$ cat src/rtl/waveform_pkg.sv
// Shared constants for the waveform generator family: mode encodings and the
// direction flag of the triangle/square phase engine.
package waveform_pkg;

  localparam logic [1:0] MODE_TRI    = 2'd0;
  localparam logic [1:0] MODE_SAW_UP = 2'd1;
  localparam logic [1:0] MODE_SQUARE = 2'd2;
  localparam logic [1:0] MODE_SAW_DN = 2'd3;

  localparam logic DIR_UP = 1'b0;
  localparam logic DIR_DN = 1'b1;

endpackage

$ cat src/rtl/prescaler_tick.sv
// Free-running tick divider: asserts tick once every prescaler+1 cycles.
// clr holds the count at zero and suppresses the tick.
module prescaler_tick #(
  parameter int unsigned PRESC_W = 16
) (
  input  logic               clk,
  input  logic               rst_n,
  input  logic               clr,
  input  logic [PRESC_W-1:0] prescaler,
  output logic               tick
);

  logic [PRESC_W-1:0] cnt_q;

  // >= rather than == so a prescaler lowered below the count ticks at once
  // instead of running the counter round the full range.
  assign tick = !clr && (cnt_q >= prescaler);

  always_ff @(posedge clk or negedge rst_n) begin
    if (!rst_n) begin
      cnt_q <= '0;
    end else if (clr || tick) begin
      cnt_q <= '0;
    end else begin
      cnt_q <= cnt_q + 1'b1;
    end
  end

endmodule

$ cat src/rtl/waveform_gen.sv
// Multi-mode waveform generator: triangle, rising/falling saw and square up to a
// programmable amplitude, with programmable step and output rate.
module waveform_gen
  import waveform_pkg::*;
#(
  parameter int unsigned DATA_W  = 16,
  parameter int unsigned PRESC_W = 16,
  parameter int unsigned STEP_W  = 8
) (
  input  logic               clk,
  input  logic               rst_n,
  input  logic               ena,
  input  logic [1:0]         mode,
  input  logic [DATA_W-1:0]  amplitude,
  input  logic [PRESC_W-1:0] prescaler,
  input  logic [STEP_W-1:0]  step,
  output logic [DATA_W-1:0]  data,
  output logic               upd,
  output logic               period
);

  logic [1:0]        mode_q;
  logic              dir_q, dir_d;
  logic [DATA_W-1:0] phase_q, phase_d;
  logic [DATA_W-1:0] data_d;
  logic              wrap;
  logic              mode_chg;
  logic              tick;

  logic [DATA_W:0]   s_ext, amp_ext, ph_ext, sum;

  assign mode_chg = ena && (mode != mode_q);

  prescaler_tick #(
    .PRESC_W (PRESC_W)
  ) u_tick (
    .clk       (clk),
    .rst_n     (rst_n),
    .clr       (!ena || mode_chg),
    .prescaler (prescaler),
    .tick      (tick)
  );

  // One extra bit so data+s can never wrap before being compared.
  assign s_ext   = (step == '0) ? (DATA_W+1)'(1) : (DATA_W+1)'(step);
  assign amp_ext = {1'b0, amplitude};
  assign ph_ext  = {1'b0, phase_q};
  assign sum     = ph_ext + s_ext;

  always_comb begin
    phase_d = phase_q;
    dir_d   = dir_q;
    wrap    = 1'b0;
    case (mode_q)
      MODE_TRI, MODE_SQUARE: begin
        if (dir_q == DIR_UP) begin
          if (sum >= amp_ext) begin
            phase_d = amplitude;
            dir_d   = DIR_DN;
          end else begin
            phase_d = sum[DATA_W-1:0];
          end
        end else begin
          if (ph_ext <= s_ext) begin
            phase_d = '0;
            dir_d   = DIR_UP;
            wrap    = 1'b1;
          end else begin
            phase_d = phase_q - s_ext[DATA_W-1:0];
          end
        end
      end
      MODE_SAW_UP: begin
        if (sum > amp_ext) begin
          phase_d = '0;
          wrap    = 1'b1;
        end else begin
          phase_d = sum[DATA_W-1:0];
        end
      end
      default: begin // MODE_SAW_DN
        if (phase_q == '0) begin
          phase_d = amplitude;
          wrap    = 1'b1;
        end else if (ph_ext <= s_ext) begin
          phase_d = '0;
        end else begin
          phase_d = phase_q - s_ext[DATA_W-1:0];
        end
      end
    endcase
  end

  // Square follows the direction of the phase engine, so its rising edge
  // coincides with the period strobe.
  always_comb begin
    data_d = phase_d;
    if (mode_q == MODE_SQUARE) begin
      data_d = (dir_d == DIR_UP) ? amplitude : '0;
    end
  end

  always_ff @(posedge clk or negedge rst_n) begin
    if (!rst_n) begin
      mode_q  <= MODE_TRI;
      phase_q <= '0;
      dir_q   <= DIR_UP;
      data    <= '0;
      upd     <= 1'b0;
      period  <= 1'b0;
    end else begin
      mode_q <= mode;
      if (!ena) begin
        phase_q <= '0;
        dir_q   <= DIR_UP;
        data    <= '0;
        upd     <= 1'b0;
        period  <= 1'b0;
      end else if (mode_chg) begin
        phase_q <= '0;
        dir_q   <= DIR_UP;
        data    <= '0;
        upd     <= 1'b1;
        period  <= 1'b1;
      end else if (tick) begin
        phase_q <= phase_d;
        dir_q   <= dir_d;
        data    <= data_d;
        upd     <= 1'b1;
        period  <= wrap;
      end else begin
        upd     <= 1'b0;
        period  <= 1'b0;
      end
    end
  end

endmodule

$ cat config.mk
export PLATFORM = asap7
export DESIGN_NAME = waveform_gen
export DESIGN_NICKNAME = d
export VERILOG_FILES = /design/src/rtl/waveform_pkg.sv /design/src/rtl/prescaler_tick.sv /design/src/rtl/waveform_gen.sv
export SDC_FILE = /design/constraint.sdc
export NUM_CORES = 1
export LEC_CHECK = 0
export BUFFER_PORTS_ARGS = -buffer_cell BUFx2_ASAP7_75t_R
export CORE_MARGIN = 2
export CORE_UTILIZATION = 54
export CORNER = TC
export DETAILED_ROUTE_END_ITERATION = 10
export HOLD_SLACK_MARGIN = 8.0
export PLACE_DENSITY = 0.8
export REMOVE_ABC_BUFFERS = 1
export SLEW_MARGIN = 15
export SYNTH_ARGS = -nofsm -noshare
export SYNTH_HDL_FRONTEND = slang
export SYNTH_SLANG_ARGS = --single-unit
$ cat constraint.sdc
# times in ps, capacitances in fF
create_clock -name clk -period 1640 [get_ports clk]
set_input_delay 82 -clock clk [delete_from_list [all_inputs] [get_ports clk]]
set_output_delay 82 -clock clk [all_outputs]
set_load 0.5 [all_outputs]
==> results of run 1 <==
## sequential cells by signal, indices dropped and copies added, names as in the netlist
register,count
data,16
phase_q,16
u_tick.cnt_q,16
mode_q,2
dir_q,1
period,1
upd,1
## how the worst min path moves through the flow
stage                          start                to  cells after the start
floorplan                      rst_n           data[0]                      0
global placement    u_tick.cnt_q[10]  u_tick.cnt_q[10]                      2
detailed placement          data[11]          data[11]                      2
CTS                          mode[0]         mode_q[0]                      1
global route                 mode[0]         mode_q[0]                      1
finish                       mode[0]         mode_q[0]                      1
## critical path, cell delays in order (launching register included)
cell         delay, ps
DFFASRHQNx1         80
OR4x1               46
OAI22x1             29
FAx1                45
AND2x2              36
AO221x1             42
AND2x2              29
XOR2x2              31
OA211x2             32
OA211x2             38
AO221x1             35
AO22x1              30
AO31x2              35
OAI21x1             34
AND3x1              63
AND2x2              41
AO221x2             32
## cell families (layout without fill, tap and decap cells)
kind of cell	after synthesis	after routing	synth area share, %
compound gates	223	223	32.8
xor+xnor	53	53	10.2
fa+ha+maj	19	19	3.30
buf+inv	103	130	7.66
flops	53	53	23.8
other cells	1	53	0.0519
simple gates	206	206	22.2
## cell usage after synthesis (9+ instances only)
cell type | count | area (µm²)
AND2x2 | 45 | 3.94
AND3x1 | 37 | 3.24
AND4x1 | 17 | 1.74
AO21x1 | 55 | 4.81
AO221x1 | 20 | 2.92
AO22x1 | 21 | 2.76
AO32x1 | 26 | 3.03
BUFx2 | 33 | 2.41
DFFASRHQNx1 | 53 | 20.1
INVx1 | 54 | 2.36
MAJx2 | 15 | 1.97
NAND2x1 | 35 | 3.06
NOR2x1 | 14 | 1.22
OA211x2 | 17 | 1.98
OA21x2 | 25 | 2.55
OAI21x1 | 9 | 1.05
OR2x2 | 16 | 1.40
OR3x1 | 23 | 2.01
OR4x1 | 13 | 1.33
XNOR2x2 | 32 | 5.13
XOR2x2 | 15 | 2.41
## layout make-up
type                            instances  area [µm²]
Fill cell                             816        59.7
Multi-Input combinational cell        501        57.7
Sequential cell                        53        20.1
Timing Repair Buffer                   65        5.13
Tap cell                               90        2.62
Inverter                               57        2.54
Tie cell                               53        2.32
Clock buffer                            6       0.583
Clock inverter                          2       0.175
## power by group through the flow
stage	clock network [mW]	logic, mW	registers [mW]
after floorplan	0	0.0139	0.0233
after global placement	0	0.0204	0.0234
after detailed placement	0	0.0207	0.0234
after CTS	0.0205	0.0207	0.0227
after global routing	0.0216	0.0222	0.0227
final	0.0205	0.0214	0.0227
## metal layers
metal  vias to the layer above  global-route usage (%)  wire (µm)
M1                        2515                       -          -
M5                           4                    1.96         65
M3                         672                    19.3       1060
M2                        3855                    20.6        689
M6                           2                       0          1
M7                           -                   0.170          2
M4                          67                    2.91        319
==> qor.yml, run 1 <==
drt-initial-drc-count: 282
htree_levels: 2
finalHoldViolCount: 0
gp_congestion: 0.623
p_clk_share_pct: 31.7
report.final.setup_viol: 0
ant_nets: 0
insertion_delay_ps: 63
core_area_um2: 151
vias_per_cell: 8.60
route.detailed.drc: 0
layout_setup_ws_ps: 939
power_frac_comb_pct: 33.1
final_max_slew_viol_count: 0
dp.cells: 817
ctsRootBufferMaster: "BUFx4"
whs_ps: 19.2
postLayoutCoreUtil_pct: 60.4
max-vdd-ir-drop_mv: 0.366
rr_worst_depth: 16
final_cell_area_um2: 91.2
track_usage_pct: 9.28
drive_gt1_share_pct: 36.8
post_dp_cell_area_um2: 89.9
cts_tree: "built"
end_kind: "register"
total_power_mw: 0.0645
p_leak_nw: 74.3
crit_path_max_fanout: 11
setup_tns_ps: 0
slew_headroom_pct: 49.6
cp.required_ps: 1687
p_seq_share_pct: 35.1
dp_slack_ps: 909
final_common_cell: "BUFx2"
start_util_pct: 55.9
fin_skew_ps: 5.65
startpoint_type: "register"
grt_max_degree: 54
dieHeight_um: 16.5
worstHoldPathType: "primary input to register"
nets: 785
max_slew.worst_pin.slew_ps: 161
cts-root-to-sink-buffers: 2
period_minus_slack_ps: 701
switchingPower_mw: 0.0257
dieArea_um2: 272
r2r_setup_slack_ps: 939
wl_per_cell_um: 2.59
portBuffers: 62
synth_seq_cells: 53
critPathArrivalTime_ps: 748
ys_seq_area_share_pct: 23.8
num_antenna_cells: 0
layout_common_cells: "63 x BUFx2, 55 x AO21x1, 54 x INVx1, 53 x DFFASRHQNx1, 53 x TIEHIx1"
synth_cells: 658
async_flop_share_pct: 100
max_cap_violations: 0
p_int_mw: 0.0387
p_per_area_nw_per_um2: 707
post-route-period-util_pct: 42.8
grt_pass1_vias: 6235
grt_pass1_wl_um: 3250
syn_avg_cell_area_um2: 0.128
max_freq_mhz: 1430
ctsHoldBuffers: 0
mappedNetlistArea_um2: 84.3
worst-setup-path-type: "register to register"
pin_count: 63
cp-endpoint: "data[12]"
clk_pin_slew_ps: 33
reg2reg_to: "data[12]"
status: "finished, final reports clean"
hpwl_um: 1650
vias: 7115
cts_buffers: 5
cts.sinks: 53
grt-ovfl-total: 0
core.rowCount: 45
finalWirelength_um: 2140
yosysWarningCount: 1
synthToLayoutAreaGrowth_pct: 8.14
final_cells: 827
die_width_um: 16.5
synth_ff_type: "DFFASRHQNx1"
crit_start: "phase_q[0]"
p_sw_share_pct: 39.9
dr.pass1.iters: 4
cts.repair.resized: 0
yosysUniqueCellTypes: 47
r2r-start: "phase_q[0]"
rsz0062_at_grt: "no"
cts_setup_buffers: 0
Power figures use the tool's default switching activity.
==> inputs of run 2 (changes only) <==
- ABC_AREA: default -> 1
- PLACE_DENSITY: 0.8 -> 0.83
- clock period: 1640 -> 590 ps (I/O delays scaled with it)
==> qor.yml, run 2 <==
status: "finished, final reports clean"
setup_tns_ps: 0
worst-setup-path-type: "register to register"
synth_ff_type: "DFFASRHQNx1"
htree_levels: 2
critPathSlowestCell: "DFFASRHQNx1"
dr.pass1.iters: 4
vias: 7328
dieHeight_um: 16.9
yosysWarningCount: 1
synthToLayoutAreaGrowth_pct: 16.5
wl_per_cell_um: 1.94
post-route-period-util_pct: 96.2
period_minus_slack_ps: 567
route.detailed.drc: 0
synth_cells: 788
end_kind: "register"
finalWirelength_um: 2050
final_max_slew_viol_count: 0
p_leak_nw: 90.0
crit_path_max_fanout: 7
p_per_area_nw_per_um2: 1850
start_util_pct: 55.2
gp_congestion: 0.593
synth_most_common_cell: "INVx1"
drt-initial-drc-count: 108
finalHoldViolCount: 0
max_cap_violations: 0
cp.required_ps: 633
layout_setup_ws_ps: 22.7
largest_registers: "data: 16 flops, phase_q: 16 flops, u_tick.cnt_q: 16 flops"
insertion_delay_ps: 65
clk_pin_slew_ps: 35
startpoint_type: "register"
cts_buffers: 5
cts_tree: "built"
portBuffers: 62
grt_max_degree: 54
pin_count: 63
yosysTopAreaCellShare_pct: 22.4
path_cells: "INVx1 -> NOR2x1 -> NOR2x1 -> NAND3x1 -> INVx1 -> AOI21x1 -> NOR3x2 -> BUFx6f -> NOR2x2 -> NOR2x1 -> INVx1 -> OAI21x1 -> NOR2x1 -> NAND2x1 -> OAI21x1 -> NOR2x2 -> BUFx6f -> NAND2x1 -> AOI21x1 -> OAI21x1 -> NAND2x1 -> OAI21x1"
grt_pass1_vias: 6686
ant_nets: 0
fill_cells: 866
slew_headroom_pct: 36.9
num_antenna_cells: 0
ys_seq_area_share_pct: 22.4
critPathArrivalTime_ps: 611
synth_comb_area_leader: "compound AO/OA/AOI/OAI gates"
synthTopCellsByCount: "134 x INVx1, 89 x OAI21x1, 87 x AOI21x1"
mappedNetlistArea_um2: 89.7
vias_per_cell: 6.95
core_area_um2: 162
grt-ovfl-total: 0
syn_avg_cell_area_um2: 0.114
die_width_um: 16.9
synth_compound_area_share_pct: 33.5
core.rowCount: 47
dieArea_um2: 285
nets: 1008
yosysUniqueCellTypes: 42
cpPeakStageDelay_ps: 85
async_flop_share_pct: 100
yosys.area_share.simple_pct: 27.4
report.final.setup_viol: 0
synth_fa_ha_area_share_pct: 1.50
max_slew.worst_pin.slew_ps: 202
ctsRootBufferMaster: "BUFx4"
max_freq_mhz: 1760
synthTopCellsByArea: "DFFASRHQNx1 22%, OAI21x1 12%, AOI21x1 11%"
drive_gt1_share_pct: 29.1
synth_top_area_cell: "DFFASRHQNx1"
cts-root-to-sink-buffers: 2
fin_skew_ps: 7.03
worstHoldPathType: "primary input to register"
dp_slack_ps: 3.99
synth_seq_cells: 53
final_common_cell: "INVx1"
cts.sinks: 53
hpwl_um: 1630
rsz0062_at_grt: "no"
track_usage_pct: 8.67
grt_pass1_wl_um: 3250
max-vdd-ir-drop_mv: 1.03
synth_xor_area_share_pct: 5.20
layout_common_cells: "133 x INVx1, 99 x BUFx2, 89 x OAI21x1, 87 x AOI21x1, 79 x NAND2x1"
-- run 2: cell count changes after synthesis, sizes merged, moves of 19 or more --
cell	delta
OR3	-20
NOR2	+70
AO22	-19
XNOR2	-30
AOI21	+82
NAND2	+47
INV	+80
AO221	-21
OAI21	+80
AO21	-26
-- run 2: through the flow --
stage / power (mW) / cell area [µm²] / std cells / hold WS (ps) / util, %
global placement: 0.130 / 100 / 1002 / 37.1 / 61.6
finish: 0.193 / 104 / 1054 / 8.42 / 64.3
global route: 0.200 / 104 / 1054 / 8.15 / 64.3
CTS: 0.193 / 104 / 1046 / 8.62 / 63.8
floorplan: 0.110 / 89.0 / 804 / 8.34 / -
detailed placement: 0.131 / 100 / 1002 / 37.3 / 61.6
-- run 2: power breakdown --
group | switching [mW] | internal, mW | total, mW
clock network | 0.0407 | 0.0188 | 0.0596
logic | 0.0423 | 0.0271 | 0.0694
registers | 0.00118 | 0.0627 | 0.0639
-- run 2: metal layers --
metal  part of all wire [%]  routed length, µm  up-vias  global-route usage, %
M7                        0                  0        -                      0
M6                        0                  0        0                      0
M5                      3.0                 62        0                   1.72
M4                       10                212       53                   1.76
M3                       51               1050      453                   19.0
M2                       35                722     3988                   19.2
M1                        -                  -     2834                      -
-- run 2: cell type report --
type / count / area, µm² / share of cell area (%)
repair buffers: 148 / 11.8 / 11.3
tie cells: 53 / 2.32 / 2.22
flip-flops and latches: 53 / 20.1 / 19.2
inverters: 137 / 6.07 / 5.81
clock inverters: 3 / 0.321 / 0.307
well taps: 94 / 2.74 / 2.63
multi-input cells: 561 / 60.6 / 58.0
clock buffers: 5 / 0.510 / 0.489
-- run 2: what timing repair did --
| action | CTS | global route |
|---|---|---|
| setup buffers | 0 | 7 |
| resized for setup | 0 | 3 |
| hold endpoints to repair | 30 | 1 |
| hold buffers | 36 | 1 |
| setup endpoints to repair | 0 | 31 |
-- run 2: cells by family after synthesis --
family,count (synthesis)
other,1
XOR/XNOR,29
AO/OA/AOI/OAI,260
AND/OR/NAND/NOR,264
flip-flops,53
adder cells (fa/ha/maj),8
buffers and inverters,173
-- run 2: final timing paths --
check | cells after the start | slack, ps | startpoint | endpoint
max in group asynchronous | 3 | 524 | rst_n | data[12]
worst min-delay path | 4 | 8 | amplitude[5] | data[5]
worst max-delay path | 22 | 23 | phase_q[7] | data[3]
worst min register to register | 1 | 68 | phase_q[4] | phase_q[4]
worst max register to register | 22 | 23 | phase_q[7] | data[3]
min in group asynchronous | 3 | 16 | rst_n | phase_q[11]
-- run 2: worst max-delay path, delay by kind of cell, from the launching register on --
| family | cells | cell delay, ps |
|---|---|---|
| simple gates | 11 | 223 |
| flops | 1 | 85 |
| buf+inv | 5 | 111 |
| compound gates | 6 | 120 |
==> inputs of run 3 (changes only) <==
- RECOVER_POWER: default -> 50
==> qor.yml, run 3 (synthesis results as in run 2) <==
status: "finished, final reports clean"
p_per_area_nw_per_um2: 1850
post_dp_cell_area_um2: 100
drt-initial-drc-count: 108
portBuffers: 62
finalHoldViolCount: 0
nets: 1008
grt-ovfl-total: 0
path_cells: "INVx1 -> NOR2x1 -> NOR2x1 -> NAND3x1 -> INVx1 -> AOI21x1 -> NOR3x2 -> BUFx6f -> NOR2x2 -> NOR2x1 -> INVx1 -> OAI21x1 -> NOR2x1 -> NAND2x1 -> OAI21x1 -> NOR2x2 -> BUFx6f -> NAND2x1 -> AOI21x1 -> OAI21x1 -> NAND2x1 -> OAI21x1"
startpoint_type: "register"
end_kind: "register"
wl_per_cell_um: 1.94
clk_pin_slew_ps: 35
max_slew.worst_pin.slew_ps: 256
grt_max_degree: 54
layout_common_cells: "133 x INVx1, 100 x BUFx2, 89 x OAI21x1, 87 x AOI21x1, 79 x NAND2x1"
finalWirelength_um: 2050
num_antenna_cells: 0
p_leak_nw: 89.9
start_util_pct: 55.2
dieArea_um2: 285
gp_congestion: 0.593
crit_path_max_fanout: 7
route.detailed.drc: 0
insertion_delay_ps: 65
max-vdd-ir-drop_mv: 1.03
final_cell_area_um2: 104
core.rowCount: 47
final_max_slew_viol_count: 0
critPathSlowestCell: "DFFASRHQNx1"
track_usage_pct: 8.67
final_cells: 1054
worstHoldPathType: "primary input to register"
grt_pass1_wl_um: 3250
synthToLayoutAreaGrowth_pct: 16.4
cts.sinks: 53
cts_tree: "built"
critPathArrivalTime_ps: 611
pin_count: 63
slew_headroom_pct: 19.9
dp.cells: 1002
max_freq_mhz: 1760
cpPeakStageDelay_ps: 85
hpwl_um: 1630
fin_skew_ps: 7.03
grt_pass1_vias: 6686
cts_buffers: 5
period_minus_slack_ps: 567
drive_gt1_share_pct: 29.1
crit_buf_inv: 5
htree_levels: 2
final_common_cell: "INVx1"
max_cap_violations: 0
cp.required_ps: 633
die_width_um: 16.9
dr.pass1.iters: 4
cts-root-to-sink-buffers: 2
rsz0062_at_grt: "no"
crit_family: "simple AND/OR/NAND/NOR gates"
core_area_um2: 162
vias: 7328
report.final.setup_viol: 0
dieHeight_um: 16.9
post-route-period-util_pct: 96.2
ant_nets: 0
whs_ps: 8.42
ctsRootBufferMaster: "BUFx4"
worst-setup-path-type: "register to register"
largest_registers: "data: 16 flops, phase_q: 16 flops, u_tick.cnt_q: 16 flops"
vias_per_cell: 6.95
==> run 3: metrics by stage <==
stage	utilization, %	power [mW]	setup TNS (ps)	worst slack (ps)
6_report	64.3	0.193	0	22.7
5_1_grt	64.3	0.200	0	0.825
4_1_cts	63.8	0.193	0	8.39
3_5_place_dp	61.6	0.131	0	3.99
3_3_place_gp	61.6	0.130	0	10.7
2_1_floorplan	-	0.110	-1014	-45.7
==> run 3: where the power goes <==
part	leakage (nW)	switching, mW	internal [mW]
Clock	1.01	0.0407	0.0188
Combinational	81.3	0.0423	0.0270
Sequential	7.65	0.00118	0.0627
==> run 3: path summary, 6_finish.rpt <==
kind	startpoint	to	slack, ps	cells after the start
worst max-delay path	phase_q[7]	data[3]	23	22
worst min-delay path	amplitude[5]	data[5]	8	4
worst max register to register	phase_q[7]	data[3]	23	22
worst min register to register	phase_q[4]	phase_q[4]	68	1
max in group asynchronous	rst_n	data[12]	493	3
min in group asynchronous	rst_n	phase_q[11]	39	3
==> run 3: timing repair <==
item                                    4_1_cts  5_1_grt
endpoints found under the setup margin        0       31
hold endpoints to repair                     30        1
hold buffers                                 36        1
setup buffers                                 0        7
gates resized for setup                       0        3
==> run 3: per-layer routing <==
| layer | vias up | wire [µm] | track usage, % |
|---|---|---|---|
| M7 | - | 0 | 0 |
| M5 | 0 | 62 | 1.72 |
| M1 | 2834 | - | - |
| M3 | 453 | 1050 | 19.0 |
| M4 | 53 | 212 | 1.76 |
| M6 | 0 | 0 | 0 |
| M2 | 3988 | 722 | 19.2 |
==> run 3: tightest hold or removal path: stages <==
cell and delay (ps):
BUFx2 15, BUFx2 23, AOI21x1 13, AOI21x1 10
==> run 3: final cells by class <==
cell class	count	area, µm²
Multi-Input combinational cell	561	60.6
Fill cell	867	58.0
Sequential cell	53	20.1
Timing Repair Buffer	148	11.8
Inverter	137	6.07
Tap cell	94	2.74
Tie cell	53	2.32
Clock buffer	5	0.510
Clock inverter	3	0.321
